<file path="src/rtl/branch_target_buffer.sv">
// Direct-mapped branch target buffer with a 2-entry update queue and post-reset table clear.
// Optional BTB_2BIT_COUNTER_EN adds a per-entry 2-bit saturating taken counter gating hits.
module branch_target_buffer #(
  parameter int unsigned ENTRY_NUM  = 64,
  parameter int unsigned ADDR_WIDTH = 32
) (
  input  logic                  clk,
  input  logic                  rstN,
  input  logic [ADDR_WIDTH-1:0] lookupPc,
  output logic                  btbHit,
  output logic [ADDR_WIDTH-1:0] btbPredictedPc,
  input  logic                  updValid,
  output logic                  updReady,
  input  logic [ADDR_WIDTH-1:0] updPc,
  input  logic [ADDR_WIDTH-1:0] updTarget,
  input  logic                  updTaken,
  output logic                  initBusy
);

  localparam int unsigned IDX_W = $clog2(ENTRY_NUM);
  localparam int unsigned TAG_W = ADDR_WIDTH - 2 - IDX_W;

  typedef enum logic [0:0] {StInit, StRun} state_e;

  state_e                r_state, w_state_next;
  logic [IDX_W-1:0]      r_clr_idx;

  logic [ENTRY_NUM-1:0]  r_valid;
  logic [TAG_W-1:0]      r_tag    [ENTRY_NUM];
  logic [ADDR_WIDTH-1:0] r_target [ENTRY_NUM];
`ifdef BTB_2BIT_COUNTER_EN
  logic [1:0]            r_ctr    [ENTRY_NUM];
`endif

  logic [ADDR_WIDTH-1:0] r_q_pc    [2];
  logic [ADDR_WIDTH-1:0] r_q_tgt   [2];
  logic                  r_q_taken [2];
  logic [1:0]            r_count;

  logic                  w_push, w_pop, w_slot;
  logic [IDX_W-1:0]      w_head_idx, w_lk_idx;
  logic [TAG_W-1:0]      w_head_tag, w_lk_tag;
  logic                  w_head_match, w_hit;
  logic                  w_unused_pc_lsbs;

  always_ff @(posedge clk) begin
    if (!rstN) begin
      r_state   <= StInit;
      r_clr_idx <= '0;
    end else begin
      r_state <= w_state_next;
      if (r_state == StInit) r_clr_idx <= r_clr_idx + IDX_W'(1);
    end
  end

  always_comb begin
    w_state_next = r_state;
    unique case (r_state)
      StInit:  if (r_clr_idx == IDX_W'(ENTRY_NUM - 1)) w_state_next = StRun;
      StRun:   w_state_next = StRun;
      default: w_state_next = StInit;
    endcase
  end

  assign initBusy = (r_state == StInit);
  assign updReady = (r_count < 2'd2);
  assign w_push   = updValid & updReady;
  assign w_pop    = (r_state == StRun) & (r_count != 2'd0);
  // A push never sees a full queue, so with a pop it lands in slot 0.
  assign w_slot   = w_pop ? 1'b0 : r_count[0];

  always_ff @(posedge clk) begin
    if (!rstN) begin
      r_count <= '0;
    end else begin
      if (w_pop) begin
        r_q_pc[0]    <= r_q_pc[1];
        r_q_tgt[0]   <= r_q_tgt[1];
        r_q_taken[0] <= r_q_taken[1];
      end
      if (w_push) begin
        r_q_pc[w_slot]    <= updPc;
        r_q_tgt[w_slot]   <= updTarget;
        r_q_taken[w_slot] <= updTaken;
      end
      r_count <= r_count + 2'(w_push) - 2'(w_pop);
    end
  end

  assign w_head_idx   = r_q_pc[0][IDX_W+1:2];
  assign w_head_tag   = r_q_pc[0][ADDR_WIDTH-1:IDX_W+2];
  assign w_head_match = r_valid[w_head_idx] & (r_tag[w_head_idx] == w_head_tag);

  always_ff @(posedge clk) begin
    if (rstN) begin
      if (r_state == StInit) begin
        r_valid[r_clr_idx] <= 1'b0;
`ifdef BTB_2BIT_COUNTER_EN
        r_ctr[r_clr_idx]   <= 2'd0;
`endif
      end else if (w_pop) begin
`ifdef BTB_2BIT_COUNTER_EN
        if (r_q_taken[0]) begin
          r_target[w_head_idx] <= r_q_tgt[0];
          if (w_head_match) begin
            if (r_ctr[w_head_idx] != 2'd3) r_ctr[w_head_idx] <= r_ctr[w_head_idx] + 2'd1;
          end else begin
            r_valid[w_head_idx] <= 1'b1;
            r_tag[w_head_idx]   <= w_head_tag;
            r_ctr[w_head_idx]   <= 2'd2;
          end
        end else if (w_head_match && r_ctr[w_head_idx] != 2'd0) begin
          r_ctr[w_head_idx] <= r_ctr[w_head_idx] - 2'd1;
        end
`else
        if (r_q_taken[0]) begin
          r_valid[w_head_idx]  <= 1'b1;
          r_tag[w_head_idx]    <= w_head_tag;
          r_target[w_head_idx] <= r_q_tgt[0];
        end else if (w_head_match) begin
          r_valid[w_head_idx] <= 1'b0;
        end
`endif
      end
    end
  end

  assign w_lk_idx = lookupPc[IDX_W+1:2];
  assign w_lk_tag = lookupPc[ADDR_WIDTH-1:IDX_W+2];

  always_comb begin
    w_hit = (r_state == StRun) & r_valid[w_lk_idx] & (r_tag[w_lk_idx] == w_lk_tag);
`ifdef BTB_2BIT_COUNTER_EN
    w_hit = w_hit & r_ctr[w_lk_idx][1];
`endif
  end

  assign btbHit         = w_hit;
  assign btbPredictedPc = w_hit ? r_target[w_lk_idx] : '0;

  assign w_unused_pc_lsbs = ^{lookupPc[1:0], updPc[1:0], r_q_pc[0][1:0]};

endmodule

</file>
<file path="config.mk">
export PLATFORM = ihp-sg13g2
export DESIGN_NAME = branch_target_buffer
export DESIGN_NICKNAME = d
export VERILOG_FILES = /design/src/rtl/branch_target_buffer.sv
export SDC_FILE = /design/constraint.sdc
export NUM_CORES = 2
export LEC_CHECK = 0
export BUFFER_PORTS_ARGS = -buffer_cell sg13g2_buf_2
export CORE_MARGIN = 35
export CORE_UTILIZATION = 30
export DETAILED_ROUTE_END_ITERATION = 16
export GPL_TIMING_DRIVEN = 0
export PLACE_DENSITY = 0.52
export SLEW_MARGIN = 20
export SYNTH_ARGS = -nofsm -noshare
export SYNTH_HDL_FRONTEND = slang
export SYNTH_SLANG_ARGS = --single-unit
</file>
<file path="constraint.sdc">
create_clock -name clk -period 2.5 [get_ports clk]
set_input_delay 0.25 -clock clk [delete_from_list [all_inputs] [get_ports clk]]
set_output_delay 0.25 -clock clk [all_outputs]
set_load 0.05 [all_outputs]
</file>
Word-level counts from Yosys, hierarchy flattened
Memory sizes are Yosys's and may differ from the RTL's.
Cells that the tools add are included.
{ "totals": {"ff_bits": 73, "ram_bits": 3714, "out_inout_bits": 35, "memories": 5} }
{ "memory_table": {"columns": ["name", "words", "word_bits", "rd", "rd_clocked_by_memory_dff", "write_ports", "line_no", "text"], "rows": [
  ["r_target", 64, 32, 1, 0, 1, "30", "logic [ADDR_WIDTH-1:0] r_target [ENTRY_NUM];"],
  ["r_tag", 64, 24, 2, 0, 1, "29", "logic [TAG_W-1:0] r_tag [ENTRY_NUM];"],
  ["r_q_pc", 2, 32, 2, 0, 2, "35", "logic [ADDR_WIDTH-1:0] r_q_pc [2];"],
  ["r_q_tgt", 2, 32, 2, 0, 2, "36", "logic [ADDR_WIDTH-1:0] r_q_tgt [2];"],
  ["r_q_taken", 2, 1, 2, 0, 2, "37", "logic r_q_taken [2];"]
]} }
{ "classes": {"eq_ne": 5, "reduce_logical": 4, "bitwise_logic": 11, "order_cmp": 6, "mux": 27, "n_addsub": 3} }
{ "op_table": {"columns": ["cell", "n"], "rows": [
  ["64-bit 2-to-1 mux", 4],
  ["64-bit bitwise AND", 2],
  ["64-bit inverter", 2],
  ["64-bit bitwise OR", 1],
  ["24-bit == test", 2],
  ["32-bit 2-to-1 mux", 1],
  ["6-bit by 7-bit less-than comparator with 1-bit output (second input constant)", 3],
  ["1-bit 2-to-1 mux", 17],
  ["1-bit binary-select mux with 6-bit select", 2],
  ["1-bit demux with 6-bit select", 2],
  ["6-bit by 1-bit >= comparator with 1-bit output (second input constant)", 2],
  ["6-bit by 1-bit adder with 6-bit output (second input constant)", 1],
  ["6-bit == test (second input constant)", 1],
  ["1-bit bitwise AND", 5],
  ["3-bit by 1-bit inequality test with 1-bit output (second input constant)", 1],
  ["3-bit AND reduction", 1],
  ["2-bit by 1-bit adder with 2-bit output", 1],
  ["1-bit logical AND", 2],
  ["2-bit less-than comparator (second input constant)", 1],
  ["2-bit by 1-bit inequality test with 1-bit output (second input constant)", 1],
  ["1-bit case mux with 2 select lines", 1],
  ["2-bit nonzero test", 1],
  ["2-bit by 1-bit subtractor with 2-bit output", 1],
  ["1-bit inverter", 1]
]} }

Depth between registers and ports, before layout
{ "logic_depth": {"depth_word": 10, "ltp_mapped": 18} }

Worst setup path before layout
OpenSTA, ideal clock, no wires.
{ "synth_timing": {"path_kind": "input to output", "startpoint": "input lookupPc[4]", "endpoint": "output btbPredictedPc[10]", "slack_ns": -0.060, "t_required_ns": 2.250, "stages": 14, "n_path_buf": 7, "t_arrival_ns": 2.310, "path_cell_list": "buf_4 buf_8 buf_8 buf_8 buf_4 mux4_1 mux4_1 mux4_1 xor2_1 nor4_1 nand4_1 buf_4 buf_4 nor2_1"} }
{ "synth_via": {"elab_chain_cells": 5} }
{ "synth_rtl": {"columns": ["item", "line_no", "text"], "rows": [
  ["start, declared", "9", "input logic [ADDR_WIDTH-1:0] lookupPc,"],
  ["branches (longest 4 deep; another with memory read 64 x 24 bit)", null, null],
  ["32-bit 2-to-1 mux *", "139", "assign btbPredictedPc = w_hit ? r_target[w_lk_idx] : '0;"],
  ["end, declared", "11", "output logic [ADDR_WIDTH-1:0] btbPredictedPc,"]
]} }
Mark *: on every way between the ends. The select of a mux whose other input is x is not followed.

Worst setup path in the final report
{ "layout_timing": {"startpoint": "input lookupPc[6]", "endpoint": "output btbPredictedPc[17]"} }
The elaborated chain is that of the path after synthesis.

==> impl_metrics.ini <==
[status]
run_status = finished with violations
violations = fanout limit, setup timing

[setup_path]
reg2reg_depth = 23
timing.rr.end = r_valid[29]
worst_ep_required_time_ps = 2250
r2r-start = r_q_pc[0][2]
end_kind = output port
crit_arrival_ps = 5360
r2r_setup_slack_ps = -2350
worstSetupPathType = input port to output port
startpoint_type = input port
path_max_fanout = 8

[global_route]
grt_start_max_net_pins = 17
grt-ovfl-total = 0
grt_pass1_wl_mm = 1990
grt_usage = 0.155
grt_pass1_vias = 138000
antenna_found_initial = 145

[route]
wl_per_cell_um = 84.8
wl_metal4_mm = 192
route.metal3.wl_mm = 762
wl_metal2_mm = 628
drtAntennaViolNets = 0
via_count = 149000
first_pass_iters = 6
vias_per_cell = 7.62
routed_wl_mm = 1650
drc = 0
first_iter_violations = 20200
routed.top_layer = Metal5

[cells_and_area]
drive_above_1_share = 0.132
final_area_sq_um = 433000
area_growth_pct = 24.4
nets = 19400
finish.utilization = 0.374

[sta]
period_share = 2.24
hold_viol = 0
skew_ps = 24.8
rsz0062_at_grt = yes
fin_ws_ps = -3110
slew_viol_final = 0
clock.fmax_mhz = 178
relSlewSlack = 0.460
drv_fanout = 28
worst_pin_slew_ps = 1350
final.min_clock_period_ps = 5610
finalSetupViolCount = 3512
fin_hold_ws_ps = 270

[hold_path]
hold_class = input port to flip-flop
min-delay-start = updPc[20]
whs_endpoint = r_q_pc[0][20]
whs_path_depth = 4

[floorplanning]
rows = 284
die_area_sq_um = 1320000
pin_count = 135
coreArea_sq_um = 1160000
n_tap_cell = 0
start_util = 0.301
die_h_mm = 1.15
die_x_mm = 1.15

[place]
placed_area_sq_um = 387000
gp_congestion = 0.575
dp_hpwl_mm = 1310
io_buffer_count = 123

[power]
ir_worst_vdd_mv = 13.9
total_power_mw = 173
leakagePower_nw = 48400
powerDensity_nw_per_um2 = 400

[synthesis]
yosysTopAreaCell = dfrbpq_1
synthTopCellsByArea = dfrbpq_1 (53%), mux2_1 (21%), mux4_1 (14%)
synth_seq_cells = 3783
synth_area_sq_um = 348000
synthCells = 13100
yosysSeqAreaShare = 0.532
synth.distinct_cells = 41
ys.warnings.count = 1
synth_top_area_frac = 0.532
avgSynthCellArea_sq_um = 26.6

[clocking]
clockRootBuffer = buf_16
cts_max_level = 7
path_clk_slew_ps = 30
cts_num_sinks = 3783
cts_tree = built
cts_buffers = 670
insertion_delay_ps = 620
cts_buffer_depth = 5

[run]
maxCapViolCount = 0
==> cells in the final DEF (no fill, tap or decap), drive strengths merged <==
cell type,synthesis,routed
dlygate4sd3,0,117
nand4,35,35
nor2b,117,117
nor4,13,13
or3,2,2
xnor2,24,24
tiehi,1,3783
nand2,253,253
or2,21,21
and3,15,15
nand2b,153,153
o21ai,393,393
xor2,21,21
dfrbpq,3783,3783
inv,33,34
a21o,87,87
mux2,3965,3965
buf,1613,3989
antennanp,0,131
nor2,261,261
nand3b,7,7
mux4,1243,1243
dlygate4sd2,10,10
a22oi,276,276
nand3,72,72
a221oi,137,137
a21oi,426,426
and2,46,46
and4,8,8
nor3,88,88
==> final cells by class <==
| cell class | count | area, sq um |
|---|---|---|
| antenna | 131 | 713 |
| buffer | 1621 | 21700 |
| clock buffer | 709 | 32200 |
| clock inverter | 1 | 5.44 |
| fill | 68600 | 723000 |
| inverter | 33 | 192 |
| multi-input combinational | 7663 | 144000 |
| sequential | 3783 | 185000 |
| tie | 3783 | 27500 |
| timing repair buffer | 1786 | 21600 |
==> worst max-delay path: stages <==
cell,delay [ps]
buf_4,130
buf_4,220
buf_4,210
buf_8,190
buf_8,150
buf_4,230
mux4_1,210
mux4_1,200
xnor2_1,610
nand4_1,770
nor3_2,270
nand4_1,1100
buf_4,310
buf_8,100
buf_16,80
nor2b_2,100
buf_8,130
==> sequential cells by signal, indices dropped and copies added, names as in the netlist, 2 cells and up <==
name       cells
r_clr_idx      6
r_tag       1536
r_target    2048
r_q_tgt       64
r_valid       64
r_q_pc        60
r_q_taken      2
r_count        2
==> kinds of logic after synthesis <==
logic type	share of synthesized area
buffers and inverters	0.0555
flip-flops	0.532
other	0.0000208
AND/OR/NAND/NOR	0.0279
XOR/XNOR	0.00188
multiplexers	0.343
AO/OA/AOI/OAI	0.0397
==> power by group <==
group	switching, mW	internal [mW]
combinational	18.8	8.49
sequential	0.169	82.7
clock	21.6	41.3
==> how the worst max path moves through the flow <==
stage	startpoint	to	slack [ps]
2_1_floorplan	lookupPc[4]	btbPredictedPc[10]	-60
3_3_place_gp	lookupPc[6]	btbPredictedPc[4]	-3840
3_5_place_dp	r_q_pc[0][4]	r_valid[26]	-6040
4_1_cts	r_tag[5][16]	btbPredictedPc[7]	-3330
5_1_grt	r_tag[6][16]	btbPredictedPc[17]	-3400
6_report	lookupPc[6]	btbPredictedPc[17]	-3110
==> per-layer routing <==
| metal | vias to the layer above | track usage |
|---|---|---|
| Metal5 | - | 0.0200 |
| Metal4 | 2266 | 0.0420 |
| Metal3 | 11600 | 0.266 |
| Metal2 | 72500 | 0.295 |
| Metal1 | 62200 | - |
==> cell usage after synthesis (all sizes together) <==
| master | count |
|---|---|
| a21o | 87 |
| a21oi | 426 |
| a221oi | 137 |
| a22oi | 276 |
| and2 | 46 |
| and3 | 15 |
| and4 | 8 |
| buf | 1613 |
| dfrbpq | 3783 |
| dlygate4sd2 | 10 |
| inv | 33 |
| mux2 | 3965 |
| mux4 | 1243 |
| nand2 | 253 |
| nand2b | 153 |
| nand3 | 72 |
| nand3b | 7 |
| nand4 | 35 |
| nor2 | 261 |
| nor2b | 117 |
| nor3 | 88 |
| nor4 | 13 |
| o21ai | 393 |
| or2 | 21 |
| or3 | 2 |
| tiehi | 1 |
| xnor2 | 24 |
| xor2 | 21 |
==> timing repair <==
action / 4_1_cts / 5_1_grt
hold buffers: 98 / 19
endpoints found under the hold margin: 135 / 32
pin swaps: 133 / 9
resized for setup: 1129 / 312
setup buffers: 90 / 87
setup endpoints to repair: 3797 / 3716
==> per-stage QoR <==
stage | setup WS (ps) | TNS [ps] | std cells
3_5_place_dp | -6040 | - | 18400
4_1_cts | -3330 | -5192010 | 19300
2_1_floorplan | -60.5 | -1600 | 16900
5_1_grt | -3400 | -3643170 | 19400
6_report | -3110 | -3376790 | 19500
3_3_place_gp | -3840 | -2789570 | 17000
Note: power is estimated with default switching activity, not from simulation.
